The PDK used here is IHP SG13G2 with a modified .lib file: the timing, capacitance and power values were changed, while the .lef, .gds and wire RC files are unchanged. All results below are for the modified .lib, and differ from what the original PDK gives.

`src/rtl/motor_servo_pwm.sv`:
```
// rtl/motor_servo_pwm.sv - H-bridge PWM with reversal dead time, plus 50 Hz servo pulse generator.
// Motor and servo settings are sampled only at period/frame boundaries; every output is registered.
module motor_servo_pwm #(
   parameter int MOTOR_PRESCALE   = 8,
   parameter int DEADTIME_PERIODS = 4,
   parameter int SERVO_PERIOD_CYC = 1000000,
   parameter int SERVO_MIN_CYC    = 50000,
   parameter int SERVO_STEP_CYC   = 277,
   parameter int SERVO_MAX_POS    = 180
) (
   input  logic       input_clk,
   input  logic       input_rst,
   input  logic [7:0] input_motor_duty,
   input  logic       input_motor_dir,
   input  logic [7:0] input_servo_pos,
   output logic       output_motor_in_a,
   output logic       output_motor_in_b,
   output logic       output_motor_dead,
   output logic       output_servo_pulse,
   output logic       output_servo_frame
);

   localparam int PW = (MOTOR_PRESCALE > 1) ? $clog2(MOTOR_PRESCALE) : 1;
   localparam logic [PW-1:0] PRE_LAST     = PW'(MOTOR_PRESCALE - 1);
   localparam logic [PW-1:0] PRE_ONE      = PW'(1);
   localparam logic [3:0]    DEAD_LOAD    = 4'(DEADTIME_PERIODS - 1);
   localparam logic [19:0]   FRAME_LAST   = 20'(SERVO_PERIOD_CYC - 1);
   localparam logic [19:0]   WIDTH_MIN    = 20'(SERVO_MIN_CYC);
   localparam logic [19:0]   WIDTH_STEP   = 20'(SERVO_STEP_CYC);
   localparam logic [19:0]   WIDTH_CENTER = 20'(SERVO_MIN_CYC + 90 * SERVO_STEP_CYC);
   localparam logic [7:0]    MAX_POS      = 8'(SERVO_MAX_POS);

   typedef enum logic {
      ST_RUN  = 1'b0,
      ST_DEAD = 1'b1
   } state_t;

   state_t      state_q, state_d;
   logic [PW-1:0] pre_q, pre_d;
   logic [7:0]  pwm_cnt_q, pwm_cnt_d;
   logic [7:0]  duty_q, duty_d;
   logic        act_dir_q, act_dir_d;
   logic [3:0]  dead_cnt_q, dead_cnt_d;
   logic [19:0] frame_cnt_q, frame_cnt_d;
   logic [19:0] width_q, width_d;
   logic        in_a_q, in_a_d;
   logic        in_b_q, in_b_d;
   logic        dead_q, dead_d;
   logic        pulse_q, pulse_d;
   logic        frame_q, frame_d;

   logic        tick;
   logic        boundary;
   logic        pwm_lvl;
   logic        frame_last;
   logic [7:0]  pos_clamped;
   logic [19:0] new_width;

   always_comb begin
      tick     = (pre_q == PRE_LAST);
      boundary = tick && (pwm_cnt_q == 8'hFF);
      pwm_lvl  = (pwm_cnt_q < duty_q);

      pre_d     = tick ? '0 : pre_q + PRE_ONE;
      pwm_cnt_d = tick ? pwm_cnt_q + 8'd1 : pwm_cnt_q;
      duty_d    = boundary ? input_motor_duty : duty_q;

      state_d    = state_q;
      act_dir_d  = act_dir_q;
      dead_cnt_d = dead_cnt_q;
      case (state_q)
         ST_RUN: begin
            if (boundary && (input_motor_dir != act_dir_q)) begin
               state_d    = ST_DEAD;
               dead_cnt_d = DEAD_LOAD;
            end
         end
         ST_DEAD: begin
            // Dead time always completes; direction is re-sampled only on exit.
            if (boundary) begin
               if (dead_cnt_q != 4'd0) begin
                  dead_cnt_d = dead_cnt_q - 4'd1;
               end else begin
                  act_dir_d = input_motor_dir;
                  state_d   = ST_RUN;
               end
            end
         end
         default: state_d = ST_RUN;
      endcase

      in_a_d = (state_q == ST_RUN) && !act_dir_q && pwm_lvl;
      in_b_d = (state_q == ST_RUN) &&  act_dir_q && pwm_lvl;
      dead_d = (state_q == ST_DEAD);

      pos_clamped = (input_servo_pos > MAX_POS) ? MAX_POS : input_servo_pos;
      new_width   = WIDTH_MIN + ({12'd0, pos_clamped} * WIDTH_STEP);
      frame_last  = (frame_cnt_q == FRAME_LAST);
      frame_cnt_d = frame_last ? 20'd0 : frame_cnt_q + 20'd1;
      width_d     = frame_last ? new_width : width_q;
      pulse_d     = (frame_cnt_q < width_q);
      frame_d     = (frame_cnt_q == 20'd0);
   end

   always_ff @(posedge input_clk) begin
      if (input_rst) begin
         state_q     <= ST_RUN;
         pre_q       <= '0;
         pwm_cnt_q   <= 8'd0;
         duty_q      <= 8'd0;
         act_dir_q   <= 1'b0;
         dead_cnt_q  <= 4'd0;
         frame_cnt_q <= 20'd0;
         width_q     <= WIDTH_CENTER;
         in_a_q      <= 1'b0;
         in_b_q      <= 1'b0;
         dead_q      <= 1'b0;
         pulse_q     <= 1'b0;
         frame_q     <= 1'b0;
      end else begin
         state_q     <= state_d;
         pre_q       <= pre_d;
         pwm_cnt_q   <= pwm_cnt_d;
         duty_q      <= duty_d;
         act_dir_q   <= act_dir_d;
         dead_cnt_q  <= dead_cnt_d;
         frame_cnt_q <= frame_cnt_d;
         width_q     <= width_d;
         in_a_q      <= in_a_d;
         in_b_q      <= in_b_d;
         dead_q      <= dead_d;
         pulse_q     <= pulse_d;
         frame_q     <= frame_d;
      end
   end

   assign output_motor_in_a  = in_a_q;
   assign output_motor_in_b  = in_b_q;
   assign output_motor_dead  = dead_q;
   assign output_servo_pulse = pulse_q;
   assign output_servo_frame = frame_q;

endmodule

```
`config.mk`:
```
export PLATFORM = ihp-sg13g2
export DESIGN_NAME = motor_servo_pwm
export DESIGN_NICKNAME = d
export VERILOG_FILES = /design/src/rtl/motor_servo_pwm.sv
export SDC_FILE = /design/constraint.sdc
export NUM_CORES = 1
export LEC_CHECK = 0
export BUFFER_PORTS_ARGS = -buffer_cell sg13g2_buf_2
export CORE_MARGIN = 18
export CORE_UTILIZATION = 67
export CTS_CLUSTER_DIAMETER = 40
export DETAILED_ROUTE_END_ITERATION = 10
export LIB_FILES = /design/modified/sg13g2_stdcell_typ_1p20V_25C.lib
export PLACE_DENSITY = 0.87
export SYNTH_ARGS = -nofsm -noshare
export SYNTH_HDL_FRONTEND = slang
export SYNTH_SLANG_ARGS = --single-unit
```
`constraint.sdc`:
```
create_clock -name input_clk -period 3.86 [get_ports input_clk]
set_input_delay 0.772 -clock input_clk [delete_from_list [all_inputs] [get_ports input_clk]]
set_output_delay 0.772 -clock input_clk [all_outputs]
set_load 0.02 [all_outputs]
```
`ihp-sg13g2_excerpts/config.mk`:
```
# From ihp-sg13g2/config.mk (excerpt)
# The design's config.mk overrides what is set with ?=.
export DONT_USE_CELLS += \
sg13g2_lgcp_1 \
sg13g2_sighold \
sg13g2_slgcp_1 \
sg13g2_dfrbp_2
export CORE_MARGIN ?= 17.5
export PLACE_DENSITY ?= 0.65
export MIN_ROUTING_LAYER    ?= Metal2
export MAX_ROUTING_LAYER    ?= Metal5
```
`ihp-sg13g2_excerpts/tech.lef`:
```
# From ihp-sg13g2/lef/sg13g2_tech.lef (excerpt)
LAYER Metal2
  TYPE ROUTING ;
  DIRECTION VERTICAL ;
  PITCH 0.48 ;
  WIDTH 0.20 ;
END Metal2
LAYER Metal3
  TYPE ROUTING ;
  DIRECTION HORIZONTAL ;
  PITCH 0.42 ;
  WIDTH 0.20 ;
END Metal3
LAYER Metal4
  TYPE ROUTING ;
  DIRECTION VERTICAL ;
  PITCH 0.48 ;
  WIDTH 0.20 ;
END Metal4
LAYER Metal5
  TYPE ROUTING ;
  DIRECTION HORIZONTAL ;
  PITCH 0.42 ;
  WIDTH 0.20 ;
END Metal5
# From ihp-sg13g2/lef/sg13g2_stdcell.lef (excerpt)
SITE CoreSite
  CLASS CORE ;
  SIZE 0.48 BY 3.78 ;
END CoreSite
```
`ihp-sg13g2_excerpts/setRC.tcl`:
```
# From ihp-sg13g2/setRC.tcl (excerpt)
# kohm/um and pF/um, for estimates until the routed wires are extracted.
set_layer_rc -layer Metal2 -resistance 2.53519E-03 -capacitance 1.69121E-04
set_layer_rc -layer Metal3 -resistance 1.54329E-03 -capacitance 1.82832E-04
set_layer_rc -layer Metal4 -resistance 6.31424E-04 -capacitance 1.66454E-04
set_layer_rc -layer Metal5 -resistance 6.84051E-04 -capacitance 8.57431E-05
set_wire_rc -signal -resistance 2.07259E-03 -capacitance 1.73072E-04
set_wire_rc -clock -resistance 2.48603E-03 -capacitance 1.44812E-04
```
`ihp-sg13g2_excerpts/modified/cells.lib`:
```
/* modified .lib: these are not the original PDK's values */
/* An excerpt, not the whole library; the values are the modified ones that the flow read. It holds,
   for a selection of cell families, the type with the most instances after synthesis of run 1. Some
   cells of the worst setup path after layout of run 1 are included. Some of that path's arcs have
   their delay table, with only the index points near the path's slews and loads. Of an arc's
   conditions, only those that set its delay on the path are kept. The other tables are samples, cut
   to their first index points. Other cells, attributes and tables are omitted. */
/* /design/modified/sg13g2_stdcell_typ_1p20V_25C.lib (modified) */
library (sg13g2_stdcell_typ_1p20V_25C) {
  delay_model : table_lookup;
  capacitive_load_unit (1,pf);
  leakage_power_unit : "1pW";
  time_unit : "1ns";
  voltage_unit : "1V";
  nom_voltage : 1.2;
  power_lut_template (POWER_7x7ds1) {
    variable_1 : input_transition_time;
    variable_2 : total_output_net_capacitance;
  }
  lu_table_template (TIMING_DELAY_7x7ds1) {
    variable_1 : input_net_transition;
    variable_2 : total_output_net_capacitance;
  }
  power_lut_template (passive_POWER_7x1ds1) {
    variable_1 : input_transition_time;
  }
  cell (sg13g2_a21oi_1) {
    area : 9.072;
    cell_leakage_power : 73.2653;
    pin (Y) {
      direction : "output";
      function : "!((A1*A2)+B1)";
      max_capacitance : 0.3;
      timing () {
        related_pin : "A2";
        timing_sense : negative_unate;
        timing_type : combinational;
        cell_fall (TIMING_DELAY_7x7ds1) {
          index_1 ("0.0186, 0.0966, 0.174");
          index_2 ("0.001, 0.0234");
          values ( \
            "0.024924, 0.0787985", \
            "0.0413394, 0.100082", \
            "0.0521299, 0.118516" \
          );
        }
      }
    }
    pin (A1) {
      direction : "input";
      capacitance : 0.00337559;
      rise_capacitance : 0.00334423;
      fall_capacitance : 0.00340695;
    }
    pin (A2) {
      direction : "input";
      capacitance : 0.00341543;
      rise_capacitance : 0.00346732;
      fall_capacitance : 0.00336354;
    }
    pin (B1) {
      direction : "input";
      capacitance : 0.00322368;
      rise_capacitance : 0.00330266;
      fall_capacitance : 0.00314472;
    }
  }
  cell (sg13g2_and2_1) {
    area : 9.072;
    cell_leakage_power : 68.805;
    pin (X) {
      direction : "output";
      function : "(A*B)";
      max_capacitance : 0.3;
      timing () {
        related_pin : "B";
        timing_sense : positive_unate;
        timing_type : combinational;
        cell_rise (TIMING_DELAY_7x7ds1) {
          index_1 ("0.0966, 0.174");
          index_2 ("0.001, 0.0234");
          values ( \
            "0.07939, 0.133703", \
            "0.0958308, 0.151078" \
          );
        }
      }
    }
    pin (A) {
      direction : "input";
      capacitance : 0.00223745;
      rise_capacitance : 0.00223905;
      fall_capacitance : 0.00223585;
    }
    pin (B) {
      direction : "input";
      capacitance : 0.00223179;
      rise_capacitance : 0.00227876;
      fall_capacitance : 0.00218481;
    }
  }
  cell (sg13g2_buf_1) {
    area : 7.2576;
    cell_leakage_power : 47.4363;
    pin (X) {
      direction : "output";
      function : "A";
      max_capacitance : 0.3;
    }
    pin (A) {
      direction : "input";
      capacitance : 0.00251236;
      rise_capacitance : 0.00254493;
      fall_capacitance : 0.0024798;
    }
  }
  cell (sg13g2_buf_2) {
    area : 9.072;
    pin (X) {
      direction : "output";
      function : "A";
      max_capacitance : 0.6;
      timing () {
        related_pin : "A";
        timing_sense : positive_unate;
        timing_type : combinational;
        cell_rise (TIMING_DELAY_7x7ds1) {
          index_1 ("0.0186, 0.0966, 0.174");
          index_2 ("0.001, 0.0468");
          values ( \
            "0.0297162, 0.0668871", \
            "0.0495595, 0.0873032", \
            "0.0623985, 0.100927" \
          );
        }
      }
    }
    pin (A) {
      direction : "input";
      capacitance : 0.00290738;
      rise_capacitance : 0.00295593;
      fall_capacitance : 0.00285883;
    }
  }
  cell (sg13g2_dfrbpq_1) {
    area : 48.9888;
    cell_leakage_power : 367.572;
    pin (Q) {
      direction : "output";
      function : "IQ";
      max_capacitance : 0.3;
      timing () {
        related_pin : "CLK";
        timing_sense : non_unate;
        timing_type : rising_edge;
        cell_rise (TIMING_DELAY_7x7ds1) {
          index_1 ("0.0186, 0.0966");
          index_2 ("0.001, 0.0234");
          values ( \
            "0.14537, 0.206047", \
            "0.180311, 0.241523" \
          );
        }
      }
    }
    pin (CLK) {
      direction : "input";
      capacitance : 0.00274198;
      rise_capacitance : 0.00293966;
      fall_capacitance : 0.00251136;
      internal_power () {
        rise_power (passive_POWER_7x1ds1) {
          index_1 ("0.0186, 0.0966");
          values ( \
            "0.0101631, 0.00980766" \
          );
        }
      }
    }
    pin (D) {
      direction : "input";
      capacitance : 0.00140542;
      rise_capacitance : 0.00139543;
      fall_capacitance : 0.00141542;
    }
    pin (RESET_B) {
      direction : "input";
      capacitance : 0.00503579;
      rise_capacitance : 0.00504562;
      fall_capacitance : 0.0050276;
    }
    ff (IQ,IQN) {
      clear : "RESET_B'";
      clocked_on : "CLK";
      next_state : "D";
    }
  }
  cell (sg13g2_inv_1) {
    area : 5.4432;
    cell_leakage_power : 46.6224;
    pin (Y) {
      direction : "output";
      function : "!(A)";
      max_capacitance : 0.3;
      timing () {
        related_pin : "A";
        timing_sense : negative_unate;
        timing_type : combinational;
        cell_rise (TIMING_DELAY_7x7ds1) {
          index_1 ("0.0186, 0.0966");
          index_2 ("0.001, 0.0234");
          values ( \
            "0.0156292, 0.0645216", \
            "0.0302734, 0.096808" \
          );
        }
      }
    }
    pin (A) {
      direction : "input";
      capacitance : 0.00309685;
      rise_capacitance : 0.00315274;
      fall_capacitance : 0.00304097;
    }
  }
  cell (sg13g2_mux2_1) {
    area : 18.144;
    cell_leakage_power : 83.7553;
    pin (X) {
      direction : "output";
      function : "(!S*A0)+(S*A1)";
      max_capacitance : 0.3;
      timing () {
        related_pin : "S";
        timing_sense : positive_unate;
        timing_type : combinational;
        when : "(!A0 * A1)";
        cell_fall (TIMING_DELAY_7x7ds1) {
          index_1 ("0.0186, 0.0966");
          index_2 ("0.001, 0.0234, 0.039");
          values ( \
            "0.0757617, 0.121872, 0.14713", \
            "0.097104, 0.143374, 0.168892" \
          );
        }
      }
    }
    pin (A0) {
      direction : "input";
      capacitance : 0.00305861;
      rise_capacitance : 0.00310531;
      fall_capacitance : 0.00301189;
    }
    pin (A1) {
      direction : "input";
      capacitance : 0.00317307;
      rise_capacitance : 0.00321959;
      fall_capacitance : 0.00312655;
    }
    pin (S) {
      direction : "input";
      capacitance : 0.00555534;
      rise_capacitance : 0.00560625;
      fall_capacitance : 0.00550443;
    }
  }
  cell (sg13g2_nand2_1) {
    area : 7.2576;
    cell_leakage_power : 47.1224;
    pin (Y) {
      direction : "output";
      function : "!(A*B)";
      max_capacitance : 0.3;
    }
    pin (A) {
      direction : "input";
      capacitance : 0.00337654;
      rise_capacitance : 0.00342534;
      fall_capacitance : 0.00332774;
    }
    pin (B) {
      direction : "input";
      capacitance : 0.0034844;
      rise_capacitance : 0.00362236;
      fall_capacitance : 0.00334643;
    }
  }
  cell (sg13g2_nand4_1) {
    area : 10.8864;
    pin (Y) {
      direction : "output";
      function : "!(A*B*C*D)";
      max_capacitance : 0.3;
      timing () {
        related_pin : "C";
        timing_sense : negative_unate;
        timing_type : combinational;
        cell_fall (TIMING_DELAY_7x7ds1) {
          index_1 ("0.174, 0.3294");
          index_2 ("0.001, 0.0234, 0.039");
          values ( \
            "0.101893, 0.259931, 0.362534", \
            "0.123867, 0.298793, 0.404671" \
          );
        }
      }
    }
    pin (A) {
      direction : "input";
      capacitance : 0.00335911;
      rise_capacitance : 0.00339589;
      fall_capacitance : 0.00332231;
    }
    pin (B) {
      direction : "input";
      capacitance : 0.0035221;
      rise_capacitance : 0.00363517;
      fall_capacitance : 0.00340902;
    }
    pin (C) {
      direction : "input";
      capacitance : 0.00354401;
      rise_capacitance : 0.00367195;
      fall_capacitance : 0.00341607;
    }
    pin (D) {
      direction : "input";
      capacitance : 0.00350923;
      rise_capacitance : 0.00365189;
      fall_capacitance : 0.00336658;
    }
  }
  cell (sg13g2_nor2_1) {
    area : 7.2576;
    cell_leakage_power : 50.5833;
    pin (Y) {
      direction : "output";
      function : "!(A+B)";
      max_capacitance : 0.3;
      timing () {
        related_pin : "B";
        timing_sense : negative_unate;
        timing_type : combinational;
        cell_rise (TIMING_DELAY_7x7ds1) {
          index_1 ("0.0186, 0.0966");
          index_2 ("0.001, 0.0234");
          values ( \
            "0.0173674, 0.0822632", \
            "0.028576, 0.0995621" \
          );
        }
      }
      internal_power () {
        related_pin : "B";
        rise_power (POWER_7x7ds1) {
          index_1 ("0.0186, 0.0966, 0.174");
          index_2 ("0.001, 0.0234");
          values ( \
            "0.00208262, 0.00247215", \
            "0.00200484, 0.002236", \
            "0.00214851, 0.00221537" \
          );
        }
      }
    }
    pin (A) {
      direction : "input";
      capacitance : 0.00252376;
      rise_capacitance : 0.00250011;
      fall_capacitance : 0.00254742;
    }
    pin (B) {
      direction : "input";
      capacitance : 0.00242282;
      rise_capacitance : 0.002484;
      fall_capacitance : 0.00236163;
    }
  }
  cell (sg13g2_o21ai_1) {
    area : 9.072;
    cell_leakage_power : 59.5208;
    pin (Y) {
      direction : "output";
      function : "!((A1+A2)*B1)";
      max_capacitance : 0.3;
      timing () {
        related_pin : "A1";
        timing_sense : negative_unate;
        timing_type : combinational;
        cell_fall (TIMING_DELAY_7x7ds1) {
          index_1 ("0.0186, 0.0966");
          index_2 ("0.001, 0.0234");
          values ( \
            "0.0227079, 0.0692782", \
            "0.035874, 0.0865119" \
          );
        }
      }
      internal_power () {
        related_pin : "B1";
        rise_power (POWER_7x7ds1) {
          index_1 ("0.0186, 0.0966");
          index_2 ("0.001, 0.0234");
          values ( \
            "0.00191602, 0.00249704", \
            "0.0017425, 0.00223001" \
          );
        }
      }
    }
    pin (A1) {
      direction : "input";
      capacitance : 0.0034727;
      rise_capacitance : 0.00356811;
      fall_capacitance : 0.00337729;
    }
    pin (A2) {
      direction : "input";
      capacitance : 0.00344082;
      rise_capacitance : 0.00363337;
      fall_capacitance : 0.00324827;
    }
    pin (B1) {
      direction : "input";
      capacitance : 0.00330592;
      rise_capacitance : 0.00339861;
      fall_capacitance : 0.00321323;
    }
  }
  cell (sg13g2_or2_1) {
    area : 9.072;
    cell_leakage_power : 62.0433;
    pin (X) {
      direction : "output";
      function : "(A+B)";
      max_capacitance : 0.3;
      timing () {
        related_pin : "A";
        timing_sense : positive_unate;
        timing_type : combinational;
        cell_rise (TIMING_DELAY_7x7ds1) {
          index_1 ("0.0186, 0.0966");
          index_2 ("0.001, 0.0234");
          values ( \
            "0.035511, 0.0770748", \
            "0.0589242, 0.100818" \
          );
        }
      }
    }
    pin (A) {
      direction : "input";
      capacitance : 0.00286375;
      rise_capacitance : 0.00285279;
      fall_capacitance : 0.0028747;
    }
    pin (B) {
      direction : "input";
      capacitance : 0.00266466;
      rise_capacitance : 0.00272479;
      fall_capacitance : 0.00260451;
    }
  }
  cell (sg13g2_tiehi) {
    area : 7.2576;
    cell_leakage_power : 21.4845;
    pin (L_HI) {
      direction : "output";
      function : "1";
    }
  }
  cell (sg13g2_xnor2_1) {
    area : 14.5152;
    cell_leakage_power : 101.279;
    pin (Y) {
      direction : "output";
      function : "!(A^B)";
      max_capacitance : 0.3;
      timing () {
        related_pin : "A";
        timing_sense : non_unate;
        timing_type : combinational;
        cell_rise (TIMING_DELAY_7x7ds1) {
          index_1 ("0.0186, 0.0966, 0.174");
          index_2 ("0.001, 0.0234");
          values ( \
            "0.0484125, 0.165909", \
            "0.0729246, 0.194539", \
            "0.088152, 0.219267" \
          );
        }
      }
    }
    pin (A) {
      direction : "input";
      capacitance : 0.00460987;
      rise_capacitance : 0.00463708;
      fall_capacitance : 0.00458265;
    }
    pin (B) {
      direction : "input";
      capacitance : 0.00417241;
      rise_capacitance : 0.00418988;
      fall_capacitance : 0.00415495;
    }
  }
}
```
# results with the modified .lib
=== The excerpt's cells in the synthesized netlist of run 1 ===
{| class="wikitable"
|+ Instances and area
! library cell !! number !! total area (um^2)
|-
| nor2_1 || 86 || 624.2
|-
| nand2_1 || 69 || 500.8
|-
| dfrbpq_1 || 67 || 3282.2
|-
| o21ai_1 || 63 || 571.5
|-
| a21oi_1 || 44 || 399.2
|-
| buf_1 || 42 || 304.8
|-
| inv_1 || 36 || 196.0
|-
| xnor2_1 || 35 || 508.0
|-
| and2_1 || 15 || 136.1
|-
| buf_2 || 10 || 90.7
|-
| nand4_1 || 9 || 98.0
|-
| mux2_1 || 6 || 108.9
|-
| or2_1 || 6 || 54.4
|-
| tiehi || 1 || 7.3
|-
| types not in the excerpt (18) || 211 || 2327.2
|-
| all cells || 700 || 9209.2
|}

=== Worst setup path after layout of run 1, arc by arc ===
With extracted wires. A load is pins plus wire; the timer also models wire resistance, so a delay can differ from the table's value at that load.

* Kind: input-to-reg
* Arrival at the input port: 0.7720 ns

{| class="wikitable"
|+ Arcs
! library cell !! arc !! edge in and out !! wire delay to the input (ns) !! input transition (ns) !! output load (pF) !! arc delay (ns)
|-
| buf_2 || A -> X || rise -> rise || 0.0000 || 0.0001 || 0.0358 || 0.0528
|-
| buf_1 || A -> X || rise -> rise || 0.0002 || 0.0431 || 0.0395 || 0.0903
|-
| buf_1 || A -> X || rise -> rise || 0.0003 || 0.0881 || 0.0248 || 0.0791
|-
| buf_1 || A -> X || rise -> rise || 0.0001 || 0.0569 || 0.0253 || 0.0726
|-
| buf_1 || A -> X || rise -> rise || 0.0002 || 0.0579 || 0.0435 || 0.0993
|-
| and2_1 || B -> X || rise -> rise || 0.0005 || 0.0966 || 0.0105 || 0.1023
|-
| a21oi_1 || A2 -> Y || rise -> fall || 0.0001 || 0.0428 || 0.0178 || 0.0714
|-
| nor2_1 || B -> Y || fall -> rise || 0.0004 || 0.0684 || 0.0119 || 0.0580
|-
| o21ai_1 || A1 -> Y || rise -> fall || 0.0001 || 0.0580 || 0.0147 || 0.0590
|-
| xnor2_1 || A -> Y || fall -> rise || 0.0002 || 0.0507 || 0.0216 || 0.1678
|-
| nand4_1 || C -> Y || rise -> fall || 0.0003 || 0.1834 || 0.0062 || 0.1398
|-
| a21oi_1 || B1 -> Y || fall -> rise || 0.0001 || 0.0937 || 0.0044 || 0.0523
|-
| nor3_1 || B -> Y || rise -> fall || 0.0000 || 0.0416 || 0.0153 || 0.0345
|-
| mux2_1 || S -> X || fall -> fall || 0.0002 || 0.0360 || 0.0056 || 0.0900
|-
| a21oi_1 || A2 -> Y || fall -> rise || 0.0001 || 0.0301 || 0.0017 || 0.0362
|}

* Arrival time: 1.9807 ns
* Required time: 3.9179 ns
* Slack: 1.9372 ns

# results with the modified .lib
==> results of run 1 <==
-- area by class of cell --
type | instances | area [µm²] | area share (%)
Clock buffer | 30 | 510 | 4.95
Inverter | 36 | 196 | 1.90
Timing Repair Buffer | 72 | 564 | 5.48
Tie cell | 67 | 486 | 4.72
Multi-Input combinational cell | 541 | 5260 | 51.1
Sequential cell | 67 | 3280 | 31.9
-- metrics by stage --
stage                     utilization (%)  total power [W]  setup WS [ns]
after detailed placement             74.0          0.00107           1.79
after CTS                            77.8          0.00180           1.97
final                                77.8          0.00179           1.94
after global routing                 77.8          0.00186           1.83
after floorplan                         -          0.00103           2.12
after global placement               74.0          0.00106           1.83
-- registers in the layout, indices dropped and copies added, names as in the netlist --
name                cells
frame_cnt_q            20
pre_q                   3
output_motor_in_b       1
output_motor_in_a       1
act_dir_q               1
output_servo_pulse      1
output_motor_dead       1
dead_cnt_q              4
duty_q                  8
pwm_cnt_q               8
dead_d                  1
output_servo_frame      1
width_q                17
-- critical path, cell delays in order --
cell	delay (ns)
buf_2	0.05
buf_1	0.09
buf_1	0.08
buf_1	0.07
buf_1	0.10
and2_1	0.10
a21oi_1	0.07
nor2_1	0.06
o21ai_1	0.06
xnor2_1	0.17
nand4_1	0.14
a21oi_1	0.05
nor3_1	0.03
mux2_1	0.09
a21oi_1	0.04
-- cell usage after synthesis (all sizes together) --
| library cell | count |
|---|---|
| a21oi | 44 |
| tiehi | 1 |
| nor4 | 13 |
| nand3 | 46 |
| a21o | 15 |
| o21ai | 63 |
| xnor2 | 35 |
| and2 | 15 |
| a22oi | 19 |
| nand3b | 9 |
| mux2 | 6 |
| nor2b | 16 |
| nor3 | 17 |
| or2 | 6 |
| and3 | 10 |
| nor2 | 87 |
| inv | 36 |
| or4 | 4 |
| nand2 | 69 |
| nand4 | 9 |
| nand2b | 29 |
| and4 | 3 |
| or3 | 1 |
| dfrbpq | 67 |
| a221oi | 11 |
| xor2 | 14 |
| buf | 55 |
-- kinds of logic after synthesis --
| family | share of synthesized area, % |
|---|---|
| multiplexers | 1.18 |
| buffers and inverters | 7.19 |
| XOR/XNOR | 7.72 |
| AO/OA/AOI/OAI | 16.6 |
| flip-flops | 35.6 |
| other | 0.0788 |
| AND/OR/NAND/NOR | 31.6 |
-- metal layers --
layer,GRT usage [%],wire [µm],share of wire [%]
Metal4,0.371,1080,6.2
Metal5,0,29,0.17
Metal2,28.2,9320,54
Metal3,14.6,6930,40
-- power by group through the flow --
| stage | clock network (W) | logic, W | registers (W) |
|---|---|---|---|
| floorplan | 0 | 0.000154 | 0.000875 |
| global placement | 0 | 0.000187 | 0.000875 |
| detailed placement | 0 | 0.000192 | 0.000875 |
| CTS | 0.000731 | 0.000193 | 0.000872 |
| global route | 0.000764 | 0.000219 | 0.000872 |
| finish | 0.000722 | 0.000198 | 0.000872 |
-- layout by cell type, fill, tap and decap left out, drive strengths merged, types with 16 or more instances in the layout --
cell type and count:
buf 102, nor2 87, nand2 69, dfrbpq 67, tiehi 67, o21ai 63
nand3 46, a21oi 44, inv 36, xnor2 35, nand2b 29, a22oi 19
nor3 17, nor2b 16
-- path summary, 6_finish.rpt --
check / start / to / depth (start not counted)
setup / recovery: input_servo_pos[4] / width_q[15] / 15
hold / removal: width_q[2] / width_q[2] / 2
setup reg to reg: frame_cnt_q[1] / frame_cnt_q[19] / 10
hold reg to reg: width_q[2] / width_q[2] / 2
==> summary.md, run 1 <==
| Metric | Value |
|---|---|
| Status | complete, but fails checks |
| Failing checks | fanout limit |
| First-pass GRT wire length | 29.1 mm |
| Final Hold Vio Count | 0 |
| WHS | around 0.24 ns |
| Slew headroom | around 90% |
| Final setup vio count | 0 |
| Post-CTS setup buffer count | 0 |
| Clock buffer count from CTS | 17 |
| Vias per std cell | slightly above 6 |
| Clock Root Buffer | buf_4 |
| Rows | 30 |
| Via Count | between 5000 and 6000 |
| Transition time at the pin with the least slew margin | 0.235 ns |
| Clk network pwr share | 40.3% |
| Crit path DAT | between 1.5 and 2 ns |
| Max FO, Critical Path | 8 |
| Final nets | 821 |
| Sw Share | a little under a fifth |
| Design area | about 10000 µm² |
| Clk sinks | 67 |
| Syn Std Cell Area | 9210 µm² |
| Avg WL per Cell | about 21 µm |
| Drt drc | 0 |
| Die area | between 20000 and 25000 µm² |
| Vias in the first global route | between 4000 and 5000 |
| Post-Place Cell Area | about 10000 µm² |
| Post-DP HPWL | about 13 mm |
| Flops & latches, synth | 67 |
| Dpl cells | between 700 and 800 |
| Starting Density | slightly below 70% |
| Final-report max-slew violation count | 0 |
| CTS tree | done |
| WP data required | ~3.9 ns |
| Worst Hold Class | reg2reg |
| Antenna diodes | 0 |
| Peak VDD IR | approximately 0.0023 V |
| Final setup TNS | 0 ns |
| Top-area cell type share of the netlist area | 35.6% |
| R2R setup slack | roughly 2.4 ns |
| Syn-to-layout area delta | 11.8% |
| Clock Path Buffers | 2 |
| All-Layer GR Usage | approximately a tenth |
| Max-fanout violation count | 1 |
| Fin crit period | between 1.5 and 2 ns |
| DR iter-0 viols | a little under 400 |
| Grt total ovfl | 0 |
| Tap cells | 0 |
| Max Freq | about 0.52 GHz |
| Antenna violations before repair | 0 |
| Period utilisation layout | around half |
| Depth of the CTS H-tree | 4 |
| Flop pwr share | 48.6% |
| Worst-Skew Late Latency | ~0.17 ns |
| Synth unique cells | 32 |
| Synth area leader | dfrbpq_1 |
| Number of fill cells | a little over 600 |
| Worst Clk Skew | roughly 0.007 ns |
| First drt pass iteration count | 5 |
| Placer Congestion | between 0.4 and 0.5 |
| LEAKAGE | between 100 and 150 nW |
| Die Y | ~150 µm |
| Area contributors post-synth | dfrbpq_1 (36%), nor2_1 (6.8%), o21ai_1 (6.2%) |
| RSZ-0062 raised after global routing | false |
| Power per standard cell area | around 170 nW/µm² |
| Share of layout cells above drive strength 1 | approximately 6.9% |
| Ports | 24 |
| Post-CTS sizing | 0 |
| Reg clk slew, reported paths | approximately 0.020 ns |
| ANT nets after route | 0 |
| Wirelength, routed | about 17 mm |
| Pint | roughly 0.0015 W |
| Average size of a mapped cell | approximately 13 µm² |
| Crit path kind | in2reg |
| Core area | about 13000 µm² |
| Crit start category | input port |
| Mapped Cells | 700 |
| P_sw | roughly 0.00034 W |
| Largest net degree at the start of global routing | 17 |
| Maxcap violations | 0 |
| Port buffer count | 23 |
| Hold buffers post-CTS | 0 |
| Final Non-Filler Cells | about 810 |
| Post-synthesis sequential area ratio | a little over a third |
| Crit. End Element | flip-flop |
| Yosys Warn Count | 1 |
| Comb power frac | between 10% and 20% |
| Die X | 153 µm |
(Power assumes the default switching activity.)
==> run 2: changes to the inputs <==
--- a/config.mk
+++ b/config.mk
@@ -5,13 +5,14 @@
 export SDC_FILE = /design/constraint.sdc
 export NUM_CORES = 1
 export LEC_CHECK = 0
+export ABC_AREA = 1
 export BUFFER_PORTS_ARGS = -buffer_cell sg13g2_buf_2
 export CORE_MARGIN = 18
-export CORE_UTILIZATION = 67
+export CORE_UTILIZATION = 56
 export CTS_CLUSTER_DIAMETER = 40
 export DETAILED_ROUTE_END_ITERATION = 10
 export LIB_FILES = /design/modified/sg13g2_stdcell_typ_1p20V_25C.lib
-export PLACE_DENSITY = 0.87
+export PLACE_DENSITY = 0.77
 export SYNTH_ARGS = -nofsm -noshare
 export SYNTH_HDL_FRONTEND = slang
 export SYNTH_SLANG_ARGS = --single-unit
==> constraint.sdc (replaced) <==
create_clock -name input_clk -period 1.6 [get_ports input_clk]
set_input_delay 0.32 -clock input_clk [delete_from_list [all_inputs] [get_ports input_clk]]
set_output_delay 0.32 -clock input_clk [all_outputs]
set_load 0.02 [all_outputs]
# results with the modified .lib
==> summary.md, run 2 <==
| Metric | Value |
|---|---|
| Max Freq | 0.799 GHz |
| Drt drc | 0 |
| Synth unique cells | 32 |
| Die X | around 160 µm |
| Final setup vio count | 0 |
| Critical path, cell by cell | inv_8 -> nor2_2 -> inv_2 -> nor3_2 -> nand2_2 -> nor2_2 -> inv_2 -> nor3_2 -> nand2_2 -> nor3_2 -> nand2_2 -> nor2b_2 -> nand2_2 -> nor2_2 -> nand2_2 -> nor2_2 -> nand2_2 -> xnor2_1 -> nor2_1 |
| Transition time at the pin with the least slew margin | approximately 0.21 ns |
| Via Count | between 4000 and 5000 |
| Crit path DAT | 1.31 ns |
| Maxcap violations | 0 |
| First-pass GRT wire length | 23.9 mm |
| Core area | 14200 µm² |
| Failing checks | fanout limit |
| Die area | about 25000 µm² |
| Overall power | 0.00429 W |
| Top reg by flops | frame_cnt_q |
| Grt total ovfl | 0 |
| Placer Congestion | approximately 0.53 |
| Commonest non-fill, non-tap cell in the layout | nor2_1 |
| Most frequent cell after synthesis | nor2_1 |
| Rows | 31 |
| Largest registers | frame_cnt_q (20), width_q (17) |
| Tap cells | 0 |
| ANT nets after route | 0 |
| Number of flip-flops in the largest register | 20 |
| Depth of the CTS H-tree | 4 |
| Syn-to-layout area delta | 14.1% |
| Period utilisation layout | ~78% |
| Area contributors post-synth | dfrbpq_1 (40%), nor2_1 (15%), nor3_1 (8.1%) |
| Crit path kind | reg2reg |
| Post-synthesis sequential area ratio | between 30 and 40% |
| Fin crit period | between 1 and 1.5 ns |
| Starting Density | between 50 and 60% |
| Most frequent cells after synthesis | nor2_1 (174), inv_1 (113), nor3_1 (74) |
| Syn Std Cell Area | 8300 µm² |
| Vias in the first global route | between 4000 and 5000 |
| All-Layer GR Usage | 8.18% |
| Share of layout cells above drive strength 1 | a little over an eighth |
| Top-area cell type share of the netlist area | around 40% |
| Most used cell, CP | nand2_2 |
| Flops & latches, synth | 67 |
| Wirelength, routed | ~14 mm |
| DR WL Metal3 | 5.61 mm |
| Commonest register cell after synthesis | dfrbpq_1 |
| Final setup TNS | 0 ns |
| WHS | about 0.22 ns |
| Crit. End Element | flip-flop |
| Die Y | between 150 and 200 µm |
| Most frequent cells in the layout | nor2_1 (174), inv_1 (113), nor3_1 (74) |
| Final nets | 806 |
| Synth area leader | dfrbpq_1 |
| Clock buffer count from CTS | 17 |
| Worst-Skew Late Latency | ~0.17 ns |
| Worst Clk Skew | between 0.008 and 0.009 ns |
| Ports | 24 |
| Power per standard cell area | between 400 and 500 nW/µm² |
| RSZ-0062 raised after global routing | false |
| Status | complete, but fails checks |
| Post-CTS sizing | 0 |
| Largest net degree at the start of global routing | 17 |
| Worst Hold Class | reg2reg |
| Max FO, Critical Path | 4 |
| Final Hold Vio Count | 0 |
| Antenna violations before repair | 0 |
| Clk sinks | 67 |
| Buf+Inv Stages, Crit Path | 3 |
| Max-fanout violation count | 1 |
| Reg clk slew, reported paths | ~0.020 ns |
| Yosys Warn Count | 1 |
| Crit start category | flip-flop |
| DR iter-0 viols | 273 |
| WP data required | ~1.7 ns |
| Slowest cell on the critical path | dfrbpq_1 |
| Final-report max-slew violation count | 0 |
| Post-CTS setup buffer count | 0 |
| Antenna diodes | 0 |
| Hold buffers post-CTS | 0 |
| Clock Path Buffers | 2 |
| Mapped Cells | 680 |
| Peak VDD IR | between 0.007 and 0.008 V |
| Vias per std cell | 5.47 |
| CP peak stage delay | 0.25 ns |
| Detail Route Metal4 WL | about 810 µm |
| Slew headroom | between 90% and 100% |
| Port buffer count | 23 |
| LEAKAGE | ~150 nW |
| Clock Root Buffer | buf_4 |
| Delay-heaviest family, CP | simple AND/OR/NAND/NOR gates |
| Average size of a mapped cell | approximately 12 µm² |
| Post-DP HPWL | 11.5 mm |
| Avg WL per Cell | 17.8 µm |
| CTS tree | done |
| First drt pass iteration count | 5 |
| Routed length on Metal2 | between 7 and 8 mm |
-- run 2: kinds of logic (layout without fill, tap and decap cells) --
family          after synthesis  in the layout  synth area share [%]
other cells                   1             67                0.0874
xor+xnor                      5              5                 0.874
flops                        67             67                  39.5
buf+inv                     135            187                  9.83
simple gates                366            366                  37.5
compound gates              106            106                  12.2
-- run 2: final timing paths --
kind / cells after the start / start / endpoint / slack [ns]
worst max-delay path: 19 / frame_cnt_q[2] / frame_cnt_q[19] / 0.35
worst min-delay path: 1 / pre_q[0] / pre_q[0] / 0.22
worst max register to register: 19 / frame_cnt_q[2] / frame_cnt_q[19] / 0.35
worst min register to register: 1 / pre_q[0] / pre_q[0] / 0.22
-- run 2: final cells by class --
cell class / instances / area (µm²)
Fill cell: 753 / 4760
Timing Repair Buffer: 33 / 281
Sequential cell: 67 / 3280
Tie cell: 67 / 486
Clock buffer: 30 / 510
Multi-Input combinational cell: 477 / 4200
Inverter: 124 / 713
-- run 2: per-layer routing --
metal	share of wire, %	global-route usage, %	up-vias
Metal5	0	0	-
Metal4	5.7	0.734	0
Metal3	40	12.2	150
Metal2	55	20.9	1835
Metal1	-	-	2384
-- run 2: metrics by stage --
step / util [%] / instances / cell area [µm²] / setup WS [ns]
4_1_cts: 66.5 / 798 / 9470 / 0.369
3_5_place_dp: 63.0 / 768 / 8960 / 0.202
3_3_place_gp: 63.0 / 768 / 8960 / 0.229
6_report: 66.5 / 798 / 9470 / 0.348
5_1_grt: 66.5 / 798 / 9470 / 0.244
2_1_floorplan: - / 746 / 8780 / 0.443
-- run 2: where the power goes --
group / switching [W] / internal [W]
clock network: 0.000503 / 0.00123
registers: 0.00000701 / 0.00208
logic: 0.000294 / 0.000173
total: 0.000803 / 0.00348
==> run 3: changes to the inputs <==
--- a/config.mk
+++ b/config.mk
@@ -8,11 +8,11 @@
 export ABC_AREA = 1
 export BUFFER_PORTS_ARGS = -buffer_cell sg13g2_buf_2
 export CORE_MARGIN = 18
-export CORE_UTILIZATION = 56
+export CORE_UTILIZATION = 62
 export CTS_CLUSTER_DIAMETER = 40
 export DETAILED_ROUTE_END_ITERATION = 10
 export LIB_FILES = /design/modified/sg13g2_stdcell_typ_1p20V_25C.lib
-export PLACE_DENSITY = 0.77
+export PLACE_DENSITY = 0.81
 export SYNTH_ARGS = -nofsm -noshare
 export SYNTH_HDL_FRONTEND = slang
 export SYNTH_SLANG_ARGS = --single-unit
==> constraint.sdc (replaced) <==
create_clock -name input_clk -period 1.3 [get_ports input_clk]
set_input_delay 0.26 -clock input_clk [delete_from_list [all_inputs] [get_ports input_clk]]
set_output_delay 0.26 -clock input_clk [all_outputs]
set_load 0.02 [all_outputs]
# results with the modified .lib
==> summary.md, run 3 (synthesized netlist as in run 2, its figures left out) <==
| Metric | Value |
|---|---|
| Status | complete, but fails checks |
| Failing checks | fanout limit |
| Final worst-path setup slack | 0.102 ns |
| Largest registers | frame_cnt_q (20), width_q (17) |
| Starting Density | a little under two thirds |
| Crit. End Element | flip-flop |
| Tap cells | 0 |
| Worst r2r path cells | 19 |
| Worst Hold Class | in2reg |
| Antenna diodes | 0 |
| Clock buffer count from CTS | 17 |
| Final Util | 73.5% |
| Vias in the first global route | roughly 4300 |
| Peak VDD IR | 0.0111 V |
| Routed length on Metal2 | around 7.9 mm |
| First-pass GRT wire length | roughly 24 mm |
| RR Endpoint | frame_cnt_q[19] |
| Avg WL per Cell | roughly 17 µm |
| Ports | 24 |
| Die X | 152 µm |
| CP endpoint | frame_cnt_q[19] |
| Max Freq | around 0.83 GHz |
| ANT nets after route | 0 |
| Commonest non-fill, non-tap cell in the layout | nor2_1 |
| Slew headroom | between 90% and 100% |
| Syn-to-layout area delta | 15.7% |
| Power per standard cell area | roughly 550 nW/µm² |
| DR iter-0 viols | between 300 and 400 |
| Crit path DAT | roughly 1.3 ns |
| Depth of the CTS H-tree | 4 |
| Grt total ovfl | 0 |
| Rows | 30 |
| Via Count | between 4000 and 5000 |
| Max-fanout violation count | 1 |
| Final-report max-slew violation count | 0 |
| Port buffer count | 23 |
| All-Layer GR Usage | 8.66% |
| Die area | 23000 µm² |
| Final setup TNS | 0 ns |
| Share of layout cells above drive strength 1 | a little over an eighth |
| Hold buffers post-CTS | 0 |
| Max FO, Critical Path | 4 |
| Placer Congestion | roughly 0.47 |
| Core area | 13100 µm² |
| Fin crit period | ~1.2 ns |
| Clock Root Buffer | buf_4 |
| Crit start category | flip-flop |
| R2R setup slack | about 0.10 ns |
| Maxcap violations | 0 |
| Pre-CTS setup slack | -0.00779 ns |
| Setup crit start | frame_cnt_q[1] |
| Reg clk slew, reported paths | 0.02 ns |
| Largest net degree at the start of global routing | 17 |
| Final setup vio count | 0 |
| LEAKAGE | around 120 nW |
| First drt pass iteration count | 4 |
| Period utilisation layout | between 90% and 100% |
| Buf+Inv Stages, Crit Path | 2 |
| Clock Path Buffers | 2 |
| Final nets | ~800 |
| Die Y | ~150 µm |
| Wirelength, routed | 14.2 mm |
| Transition time at the pin with the least slew margin | approximately 0.21 ns |
| Overall power | about 0.0053 W |
| Final Hold Vio Count | 0 |
| Post-DP HPWL | 11.4 mm |
| Reg2reg start | frame_cnt_q[1] |
| Antenna violations before repair | 0 |
| Worst Clk Skew | 0.00251 ns |
| Vias per std cell | about 5.5 |
| Delay-heaviest family, CP | simple AND/OR/NAND/NOR gates |
| WP data required | approximately 1.4 ns |
| Clk sinks | 67 |
| Most frequent cells in the layout | nor2_1 (174), inv_1 (113), nor3_1 (74) |
| DR WL Metal3 | 5.68 mm |
| CP peak stage delay | ~0.18 ns |
| CTS tree | done |
| Crit path kind | reg2reg |
| Highest Signal Layer | Metal4 |
| Most used cell, CP | nand2_2 |
| Critical path, cell by cell | nand2_2 -> nor2_2 -> inv_2 -> nor3_2 -> nand2_2 -> nor2_2 -> inv_2 -> nor3_2 -> nand2_2 -> nor3_2 -> nand2_2 -> nor2b_2 -> nand2_2 -> nor2_2 -> nand2_2 -> nor2_2 -> nand2_2 -> xnor2_1 -> nor2_1 |
| Slowest cell on the critical path | dfrbpq_2 |
| Drt drc | 0 |
| Worst-Skew Late Latency | between 0.15 and 0.2 ns |
| Detail Route Metal4 WL | 680 µm |
| Top reg by flops | frame_cnt_q |
| Number of flip-flops in the largest register | 20 |
| CP Depth | 19 |
run 3: cell count changes in the layout (fill, tap and decap cells not counted):
cell / previous run / this run
dfrbpq_2: 0 / 3
buf_1: 10 / 27
dfrbpq_1: 67 / 64
buf_2: 36 / 37
run 3: final cells by class:
type | count | area [µm²]
fillers | 638 | 3460
flip-flops and latches | 67 | 3290
clock buffers | 30 | 510
multi-input cells | 477 | 4200
tie cells | 67 | 486
repair buffers | 51 | 414
inverters | 124 | 713
run 3: worst min path at each step:
stage,start,end,slack [ns],cells past startpoint
floorplan,pre_q[0],pre_q[0],0.21,1
global placement,dead_cnt_q[3],dead_cnt_q[3],0.22,2
detailed placement,dead_cnt_q[3],dead_cnt_q[3],0.22,2
CTS,input_motor_duty[0],duty_q[0],0.19,3
global route,input_motor_duty[4],duty_q[4],0.19,3
finish,input_motor_duty[0],duty_q[0],0.20,3
run 3: routing by layer:
metal	global-route usage [%]	vias to the layer above
Metal1	-	2423
Metal2	23.7	1918
Metal3	12.4	150
Metal4	0	0
Metal5	0	-
run 3: stage by stage:
step | cells | instance area [µm²] | hold slack (ns)
floorplan | 746 | 8780 | 0.209
CTS | 811 | 9570 | 0.189
finish | 816 | 9610 | 0.196
detailed placement | 781 | 9060 | 0.218
global route | 816 | 9610 | 0.189
global placement | 781 | 9060 | 0.217
run 3: worst reg2reg max path, stage delays in order (launching register included):
cell and delay [ns]:
dfrbpq_2 0.18, nand2_2 0.05, nor2_2 0.04, inv_2 0.03, nor3_2 0.06, nand2_2 0.05
nor2_2 0.04, inv_2 0.02, nor3_2 0.06, nand2_2 0.06, nor3_2 0.07, nand2_2 0.05
nor2b_2 0.04, nand2_2 0.05, nor2_2 0.05, nand2_2 0.05, nor2_2 0.04, nand2_2 0.04
xnor2_1 0.08, nor2_1 0.03
run 3: where the power goes:
group / internal, W / switching (W)
Combinational: 0.000233 / 0.000369
Sequential: 0.00257 / 0.00000786
Clock: 0.00151 / 0.000626
run 3: timing repair:
item	4_1_cts	5_1_grt
setup endpoints to repair	0	1
gates resized for setup	0	3
setup buffers	0	5
